### src/rtl/ctrl_unit_if.sv
// ctrl_unit_if -- control/status bundle between the polynomial sequencer
// (ctrl_unit) and its operative block.
//   start       request to evaluate Y = (A*X + B)*X + C
//   overflow    alu overflow flag from the operative block
//   zero        Reg_H == 0 flag from the operative block
//   LX/LS/LH    load enables for Reg_X, Reg_S, Reg_H
//   H           alu operation select
//   M0/M1/M2    mux selects
//   busy/done   sequencer status, done is a one-cycle completion pulse
//   error       sticky overflow of the last evaluation
//   res_zero    zero flag captured at completion
// master: requester/operative-block side; slave: the sequencer.
interface ctrl_unit_if;
    logic       start;
    logic       overflow;
    logic       zero;
    logic       LX, LS, LH;
    logic       H;
    logic [1:0] M0, M1, M2;
    logic       busy;
    logic       done;
    logic       error;
    logic       res_zero;

    modport master (
        output start, overflow, zero,
        input  LX, LS, LH, H, M0, M1, M2, busy, done, error, res_zero
    );

    modport slave (
        input  start, overflow, zero,
        output LX, LS, LH, H, M0, M1, M2, busy, done, error, res_zero
    );
endinterface

### src/rtl/ctrl_unit.sv
// ctrl_unit -- Moore sequencer for Y = (A*X + B)*X + C.
// Ports:
//   clk   single clock, rising edge
//   rst   synchronous active-low reset
//   bus   ctrl_unit_if.slave (start/overflow/zero in, control + status out)
// Parameter:
//   H_MUL value of H selecting multiply; ~H_MUL selects add.
// Build option:
//   CTRL_OVF_ABORT_EN  overflow in MUL_AX/ADD_B/MUL_X jumps straight to DONE
//                      (Reg_H is not loaded); overflow in ADD_C still
//                      completes normally. Undefined: always run to the end.
// Sequence: IDLE -> LOAD_X -> MUL_AX -> ADD_B -> MUL_X -> ADD_C -> DONE -> IDLE
module ctrl_unit #(
    parameter logic H_MUL = 1'b1
) (
    input  logic       clk,
    input  logic       rst,
    ctrl_unit_if.slave bus
);

    typedef enum logic [2:0] {
        IDLE   = 3'd0,
        LOAD_X = 3'd1,
        MUL_AX = 3'd2,
        ADD_B  = 3'd3,
        MUL_X  = 3'd4,
        ADD_C  = 3'd5,
        DONE   = 3'd6
    } state_t;

    typedef struct packed {
        logic       lx;
        logic       ls;
        logic       lh;
        logic       h;
        logic [1:0] m0;
        logic [1:0] m1;
        logic [1:0] m2;
        logic       busy;
        logic       done;
    } ctrl_t;

    state_t state_q, state_d;
    ctrl_t  ctrl_q;
    logic   error_q, error_d;
    logic   res_zero_q, res_zero_d;

    // Control word for a state. Outputs are registered from the next state,
    // so ctrl_q always matches decode(state_q): pure Moore, no glitches.
    function automatic ctrl_t decode(input state_t s);
        ctrl_t c;
        c      = '0;
        c.h    = ~H_MUL;
        c.busy = (s != IDLE);
        case (s)
            LOAD_X: c.lx = 1'b1;
            MUL_AX: begin                       // Reg_S = A * Reg_X
                c.m0 = 2'b01; c.m1 = 2'b00; c.m2 = 2'b00;
                c.h  = H_MUL; c.ls = 1'b1;
            end
            ADD_B: begin                        // Reg_S = B + Reg_S
                c.m0 = 2'b10; c.m1 = 2'b00; c.m2 = 2'b10;
                c.ls = 1'b1;
            end
            MUL_X: begin                        // Reg_S = Reg_X * Reg_S
                c.m1 = 2'b01; c.m2 = 2'b10;
                c.h  = H_MUL; c.ls = 1'b1;
            end
            ADD_C: begin                        // Reg_H = C + Reg_S
                c.m0 = 2'b11; c.m1 = 2'b00; c.m2 = 2'b10;
                c.lh = 1'b1;
            end
            DONE:    c.done = 1'b1;
            default: ;
        endcase
        return c;
    endfunction

    logic in_alu_state;
    assign in_alu_state = (state_q == MUL_AX) || (state_q == ADD_B) ||
                          (state_q == MUL_X)  || (state_q == ADD_C);

    always_comb begin
        state_d    = state_q;
        error_d    = error_q;
        res_zero_d = res_zero_q;
        case (state_q)
            IDLE: if (bus.start) begin
                state_d = LOAD_X;
                error_d = 1'b0;
            end
            LOAD_X: state_d = MUL_AX;
            MUL_AX: state_d = ADD_B;
            ADD_B:  state_d = MUL_X;
            MUL_X:  state_d = ADD_C;
            ADD_C:  state_d = DONE;
            DONE: begin
                state_d    = IDLE;
                res_zero_d = bus.zero;
            end
            default: state_d = IDLE;
        endcase
        if (in_alu_state && bus.overflow) begin
            error_d = 1'b1;
`ifdef CTRL_OVF_ABORT_EN
            // Skip the remaining steps; ADD_C already heads to DONE.
            if (state_q != ADD_C) state_d = DONE;
`endif
        end
    end

    always_ff @(posedge clk) begin
        if (!rst) begin
            state_q    <= IDLE;
            ctrl_q     <= decode(IDLE);
            error_q    <= 1'b0;
            res_zero_q <= 1'b0;
        end else begin
            state_q    <= state_d;
            ctrl_q     <= decode(state_d);
            error_q    <= error_d;
            res_zero_q <= res_zero_d;
        end
    end

    assign bus.LX       = ctrl_q.lx;
    assign bus.LS       = ctrl_q.ls;
    assign bus.LH       = ctrl_q.lh;
    assign bus.H        = ctrl_q.h;
    assign bus.M0       = ctrl_q.m0;
    assign bus.M1       = ctrl_q.m1;
    assign bus.M2       = ctrl_q.m2;
    assign bus.busy     = ctrl_q.busy;
    assign bus.done     = ctrl_q.done;
    assign bus.error    = error_q;
    assign bus.res_zero = res_zero_q;

endmodule
### src/flat_wrapper.sv
// flat-port wrapper written by rule: the top's interface ports become plain ports
module ctrl_unit_flat 
#(
    parameter logic H_MUL = 1'b1
)
  (clk, rst, bus_start, bus_overflow, bus_zero, bus_LX, bus_LS, bus_LH, bus_H, bus_M0, bus_M1, bus_M2, bus_busy, bus_done, bus_error, bus_res_zero);
  ctrl_unit_if bus_i ();
  input  logic clk;
  input  logic rst;
  input wire logic [$bits(bus_i.start)-1:0] bus_start;
  input wire logic [$bits(bus_i.overflow)-1:0] bus_overflow;
  input wire logic [$bits(bus_i.zero)-1:0] bus_zero;
  output wire logic [$bits(bus_i.LX)-1:0] bus_LX;
  output wire logic [$bits(bus_i.LS)-1:0] bus_LS;
  output wire logic [$bits(bus_i.LH)-1:0] bus_LH;
  output wire logic [$bits(bus_i.H)-1:0] bus_H;
  output wire logic [$bits(bus_i.M0)-1:0] bus_M0;
  output wire logic [$bits(bus_i.M1)-1:0] bus_M1;
  output wire logic [$bits(bus_i.M2)-1:0] bus_M2;
  output wire logic [$bits(bus_i.busy)-1:0] bus_busy;
  output wire logic [$bits(bus_i.done)-1:0] bus_done;
  output wire logic [$bits(bus_i.error)-1:0] bus_error;
  output wire logic [$bits(bus_i.res_zero)-1:0] bus_res_zero;
  assign bus_i.start = bus_start;
  assign bus_i.overflow = bus_overflow;
  assign bus_i.zero = bus_zero;
  assign bus_LX = bus_i.LX;
  assign bus_LS = bus_i.LS;
  assign bus_LH = bus_i.LH;
  assign bus_H = bus_i.H;
  assign bus_M0 = bus_i.M0;
  assign bus_M1 = bus_i.M1;
  assign bus_M2 = bus_i.M2;
  assign bus_busy = bus_i.busy;
  assign bus_done = bus_i.done;
  assign bus_error = bus_i.error;
  assign bus_res_zero = bus_i.res_zero;
  ctrl_unit #(.H_MUL(H_MUL)) u_core (.clk(clk), .rst(rst), .bus(bus_i));
endmodule
### config.mk
export PLATFORM = ihp-sg13g2
export DESIGN_NAME = ctrl_unit_flat
export DESIGN_NICKNAME = d
export VERILOG_FILES = /design/src/rtl/ctrl_unit_if.sv /design/src/rtl/ctrl_unit.sv /design/src/flat_wrapper.sv
export SDC_FILE = /design/constraint.sdc
export NUM_CORES = 1
export LEC_CHECK = 0
export ABC_CLOCK_PERIOD_IN_PS = 1100
export BUFFER_PORTS_ARGS = -buffer_cell sg13g2_buf_2
export CORE_AREA = 20 20 83 86
export CTS_BUF_LIST = sg13g2_buf_2
export DETAILED_ROUTE_END_ITERATION = 6
export DIE_AREA = 0 0 103 106
export GPL_TIMING_DRIVEN = 0
export SYNTH_ARGS = -nofsm -noshare
export SYNTH_HDL_FRONTEND = slang
export SYNTH_SLANG_ARGS = --single-unit
### constraint.sdc
create_clock -name clk -period 1.1 [get_ports clk]
set_input_delay 0.055 -clock clk [delete_from_list [all_inputs] [get_ports clk]]
set_output_delay 0.055 -clock clk [all_outputs]
set_load 0.05 [all_outputs]
==> results of run 1 <==
==> cell families (layout without fill, tap and decap cells) <==
kind of cell / count (synthesis) / in the layout / share of synthesized area
AND/OR/NAND/NOR: 24 / 24 / 0.184
AO/OA/AOI/OAI: 6 / 6 / 0.0542
buffers and inverters: 6 / 31 / 0.0805
XOR/XNOR: 2 / 2 / 0.0248
flip-flops: 15 / 15 / 0.627
other: 2 / 17 / 0.0124
multiplexers: 1 / 1 / 0.0170
==> synth_stat cells (all sizes together) <==
| cell | count | share of area |
|---|---|---|
| a21o | 1 | 0.011 |
| a21oi | 2 | 0.015 |
| a221oi | 1 | 0.012 |
| and2 | 1 | 0.0077 |
| buf | 4 | 0.071 |
| dfrbpq | 15 | 0.63 |
| inv | 2 | 0.0093 |
| mux2 | 1 | 0.017 |
| nand2 | 4 | 0.025 |
| nand2b | 3 | 0.023 |
| nand3 | 2 | 0.015 |
| nand3b | 1 | 0.011 |
| nor2 | 8 | 0.050 |
| nor2b | 2 | 0.019 |
| nor3 | 2 | 0.015 |
| nor4 | 1 | 0.019 |
| o21ai | 2 | 0.015 |
| tiehi | 1 | 0.0062 |
| tielo | 1 | 0.0062 |
| xnor2 | 1 | 0.012 |
| xor2 | 1 | 0.012 |
==> placed cells by master, fill, tap and decap left out, types with 2 or more instances in the layout <==
cell type / Yosys / routed
buf_1: 2 / 5
dfrbpq_1: 15 / 15
a21oi_1: 2 / 2
nor2_1: 8 / 8
inv_1: 2 / 3
tiehi: 1 / 15
o21ai_1: 2 / 2
tielo: 1 / 2
nand2_1: 4 / 4
buf_2: 0 / 21
nand3_1: 2 / 2
nor3_1: 2 / 2
nand2b_1: 3 / 3
==> per-layer routing <==
layer | global-route usage | part of all wire | up-vias | wire, µm
Metal4 | 0 | 0.012 | 0 | 22
Metal1 | - | - | 253 | -
Metal3 | 0.0398 | 0.39 | 6 | 706
Metal2 | 0.0805 | 0.60 | 185 | 1100
Metal5 | 0 | 0 | - | 0
==> final cells by class <==
cell class	count	share of cell area
flip-flops and latches	15	0.490
repair buffers	19	0.111
tie cells	17	0.0823
inverters	2	0.00726
plain buffers	4	0.0557
multi-input cells	33	0.219
clock inverters	1	0.00363
clock buffers	5	0.0303
==> how the worst max path moves through the flow <==
stage	start	endpoint	slack, ns	depth (start not counted)
floorplan	u_core.state_q[1]	u_core.state_q[0]	0.41	4
global placement	u_core.state_q[2]	u_core.state_q[0]	0.35	3
detailed placement	u_core.state_q[1]	u_core.state_q[0]	0.15	5
CTS	u_core.state_q[1]	u_core.state_q[0]	0.13	5
global route	u_core.state_q[1]	u_core.state_q[0]	0.1	5
finish	u_core.state_q[1]	u_core.state_q[0]	0.14	5
==> through the flow <==
stage / std cells / utilization / hold WS (ns) / area [µm²]
floorplan: 71 / - / 0.142 / 1280
global placement: 87 / 0.378 / 0.230 / 1430
detailed placement: 90 / 0.384 / 0.234 / 1450
CTS: 96 / 0.397 / 0.0344 / 1500
global route: 96 / 0.397 / 0.0291 / 1500
finish: 96 / 0.397 / 0.0428 / 1500
==> power groups by stage <==
stage	sequential (W)	combinational [W]	clock, W
floorplan	0.000935	0.000144	0
global placement	0.000859	0.000280	0
detailed placement	0.000861	0.000287	0
CTS	0.000850	0.000288	0.000220
global route	0.000855	0.000309	0.000246
finish	0.000850	0.000284	0.000208
==> impl_metrics.ini, run 1 <==
[routing]
vias = 444
wl_per_cell_um = 19.0
drt_iter0_markers = 21
drt_first_pass_iters = 4
finalWirelength_mm = 1.83
ant_nets = 0
drc_errors = 0
viasPerCell = 4.63

[power]
pwr-share-seq = 0.633
swShare = 0.226
p_int_w = 0.00104
clockPowerShare = 0.155
leakage_nw = 146
p_comb_frac = 0.212
power_switching_w = 0.000303
irDropWorstVdd_mv = 2.77
finalPower_w = 0.00134
power.density_nw_per_um2 = 896

[sta]
setup_violations = 0
hold_viol = 0
period_needed_ns = 0.957
setup_slack_ns = 0.143
worstMarginPinSlew_ns = 0.169
skew_ns = 0.00671
fmax_mhz = 1050
rsz0062_at_grt = false
slew_viol_final = 0
setup_tns_ns = 0
slew_headroom = 0.933
drv_fanout = 0
timing.final.crit_share = 0.870

[setup_path]
path_cells = buf_16 > buf_1 > xor2_1 > nor2b_2 > a21o_1
worstPathArrival_ns = 1.02
path_class = reg2reg
slowest_delay_ns = 0.22
r2r-end = u_core.state_q[0]
startpoint_type = flip-flop
cp.required_ns = 1.16
cp_num_buf_inv = 2
rrSetupSlack_ns = 0.14
cpMaxStageDelayCell = dfrbpq_1
critPathCaptureType = flip-flop
r2r_cells = 5
r2r-start = u_core.state_q[1]
cp_max_fo = 8
crit_family = buffers and inverters

[placement]
portBuffers = 16
hpwl_mm = 1.44
place_ws_ns = 0.146
gp_congestion = 0.484

[yosys]
yosys_warnings = 1
synth-seq-area-share = 0.627
ys_ff_latch = 15
ys_types = 24
syn_inst = 56
syn_avg_cell_area_um2 = 20.9
netlist_area_um2 = 1170

[clocking]
path_clk_slew_ns = 0.05
postCtsHoldBufs = 0
cts_tree = done
clk_latency_ns = 0.18
post_cts_resized = 0
h-tree-depth = 2
clock_sink_count = 15
cts_setup_buffers = 0
cts_root_buffer = buf_2
clockBufferDepth = 2
numCtsBuffers = 5

[floorplanning]
die_h_um = 106
num_rows = 16
n_tap_cell = 0
pin_count = 19
start_util = 0.311
dieWidth_um = 103
coreArea_um2 = 3770
dieArea_um2 = 10900

[final_layout]
nNetsFinal = 102
top_register = u_core.state_q
layout-drive-gt1-share = 0.271
multi_input_area_um2 = 328
regArea_um2 = 735
antennaDiodeCount = 0
syn_to_final_growth_pct = 27.9
largest_register_ffs = 3
fillers = 248

[global_routing]
grt_max_degree = 9
grt_pass1_wl_mm = 3.07
grt_use_total = 0.0285
antenna_found_initial = 0
gr-total-overflow = 0
first_global_vias = 493

[outcome]
status = finished, final reports clean

[min_path]
min_from = rst
min_to = u_core.bus.LX
hold_depth = 2
hold_path_class = in2reg

[job]
maxCapViolCount = 0
Power figures use the tool's default switching activity.
==> inputs of run 2 (changes only) <==
--- a/config.mk
+++ b/config.mk
@@ -5,7 +5,7 @@
 export SDC_FILE = /design/constraint.sdc
 export NUM_CORES = 1
 export LEC_CHECK = 0
-export ABC_CLOCK_PERIOD_IN_PS = 1100
+export ABC_CLOCK_PERIOD_IN_PS = 1000
 export BUFFER_PORTS_ARGS = -buffer_cell sg13g2_buf_2
 export CORE_AREA = 20 20 83 86
 export CTS_BUF_LIST = sg13g2_buf_2
==> constraint.sdc (replaced) <==
create_clock -name clk -period 1 [get_ports clk]
set_input_delay 0.05 -clock clk [delete_from_list [all_inputs] [get_ports clk]]
set_output_delay 0.05 -clock clk [all_outputs]
set_load 0.05 [all_outputs]
==> impl_metrics.ini, run 2 (synthesis results as in run 1) <==
[routing]
vias = 446
finalWirelength_mm = 1.83
viasPerCell = 4.65
ant_nets = 0
drc_errors = 0
drt_iter0_markers = 32
drt_first_pass_iters = 4
wl_per_cell_um = 19.0

[final_layout]
layout-drive-gt1-share = 0.281
top_register = u_core.state_q
antennaDiodeCount = 0
layout_common_cells = 22 x buf_2, 15 x dfrbpq_1, 15 x tiehi
syn_to_final_growth_pct = 28.0
design_area_um2 = 1500
nNetsFinal = 102
layout_commonest_cell = buf_2
post-route-util = 0.398
largest_register_ffs = 3

[clocking]
clockBufferDepth = 2
clk_latency_ns = 0.18
cts_tree = done
numCtsBuffers = 5
path_clk_slew_ns = 0.05
cts_setup_buffers = 0
clock_sink_count = 15
h-tree-depth = 2
cts_root_buffer = buf_2

[global_routing]
grt_use_total = 0.0285
gr-total-overflow = 0
antenna_found_initial = 0
first_global_vias = 493
grt_max_degree = 9
grt_pass1_wl_mm = 3.07

[setup_path]
worstPathArrival_ns = 0.98
r2r_cells = 4
critPathCaptureType = flip-flop
cp_max_fo = 8
path_class = reg2reg
cp.required_ns = 1.06
worstSetupEndpoint = u_core.state_q[0]
critPathLaunch = u_core.state_q[2]
r2r-start = u_core.state_q[2]
rrSetupSlack_ns = 0.09
startpoint_type = flip-flop
r2r-end = u_core.state_q[0]

[floorplanning]
die_h_um = 106
pin_count = 19
start_util = 0.311
coreArea_um2 = 3770
dieArea_um2 = 10900
num_rows = 16
n_tap_cell = 0
dieWidth_um = 103

[sta]
setup_slack_ns = 0.0873
slew_headroom = 0.932
rsz0062_at_grt = false
timing.final.crit_share = 0.913
setup_violations = 0
period_needed_ns = 0.913
slew_viol_final = 0
drv_fanout = 0
skew_ns = 0.00670
setup_tns_ns = 0
hold_viol = 0
worstMarginPinSlew_ns = 0.169
fmax_mhz = 1100

[min_path]
min_from = rst
hold_path_class = in2reg

[placement]
hpwl_mm = 1.44
gp_congestion = 0.484
place_ws_ns = 0.0464
portBuffers = 16
place_area_um2 = 1450

[power]
irDropWorstVdd_mv = 3.05
finalPower_w = 0.00148
leakage_nw = 146
power.density_nw_per_um2 = 986

[job]
maxCapViolCount = 0

[outcome]
status = finished, final reports clean
-- run 2: cell types whose count changed in the layout (fill, tap and decap cells not counted) --
cell	before	now
buf_1	5	4
buf_2	21	22
-- run 2: repair_timing --
| item | 4_1_cts | 5_1_grt |
|---|---|---|
| setup endpoints to repair | 0 | 1 |
| hold buffers | 0 | 0 |
| gates resized for setup | 0 | 1 |
-- run 2: cell type report --
type	instances	area, µm²
buffer	4	83.5
clock buffer	5	45.4
clock inverter	1	5.44
fill	247	2270
inverter	2	10.9
multi-input combinational	33	328
sequential	15	735
tie	17	123
timing repair buffer	19	169
-- run 2: worst max-delay path, stage by stage (launching register included) --
cell and delay, ns:
dfrbpq_1 0.21, buf_8 0.09, buf_1 0.14, nor4_2 0.21
a21o_1 0.15
-- run 2: layer usage --
layer   routed length [µm]  track usage
Metal2                1100       0.0805
Metal3                 706       0.0398
Metal4                  26            0
Metal5                   0            0
-- run 2: per-stage QoR --
| stage | hold WS [ns] | instances |
|---|---|---|
| 4_1_cts | 0.0294 | 96 |
| 3_5_place_dp | 0.229 | 90 |
| 3_3_place_gp | 0.225 | 87 |
| 6_report | 0.0380 | 96 |
| 2_1_floorplan | 0.137 | 71 |
| 5_1_grt | 0.0241 | 96 |
-- run 2: how the worst min path moves through the flow --
stage / slack, ns / to / cells past startpoint
floorplan: 0.14 / u_core.bus.LX / 1
detailed placement: 0.23 / u_core.bus.LX / 2
finish: 0.04 / u_core.bus.LX / 2
global route: 0.02 / u_core.bus.LX / 2
CTS: 0.03 / u_core.bus.LX / 2
global placement: 0.23 / u_core.bus.res_zero / 3
-- run 2: power breakdown --
group	switching, W	total (W)	internal (W)
sequential	0.0000281	0.000935	0.000907
combinational	0.000179	0.000315	0.000137
clock	0.000127	0.000228	0.000102
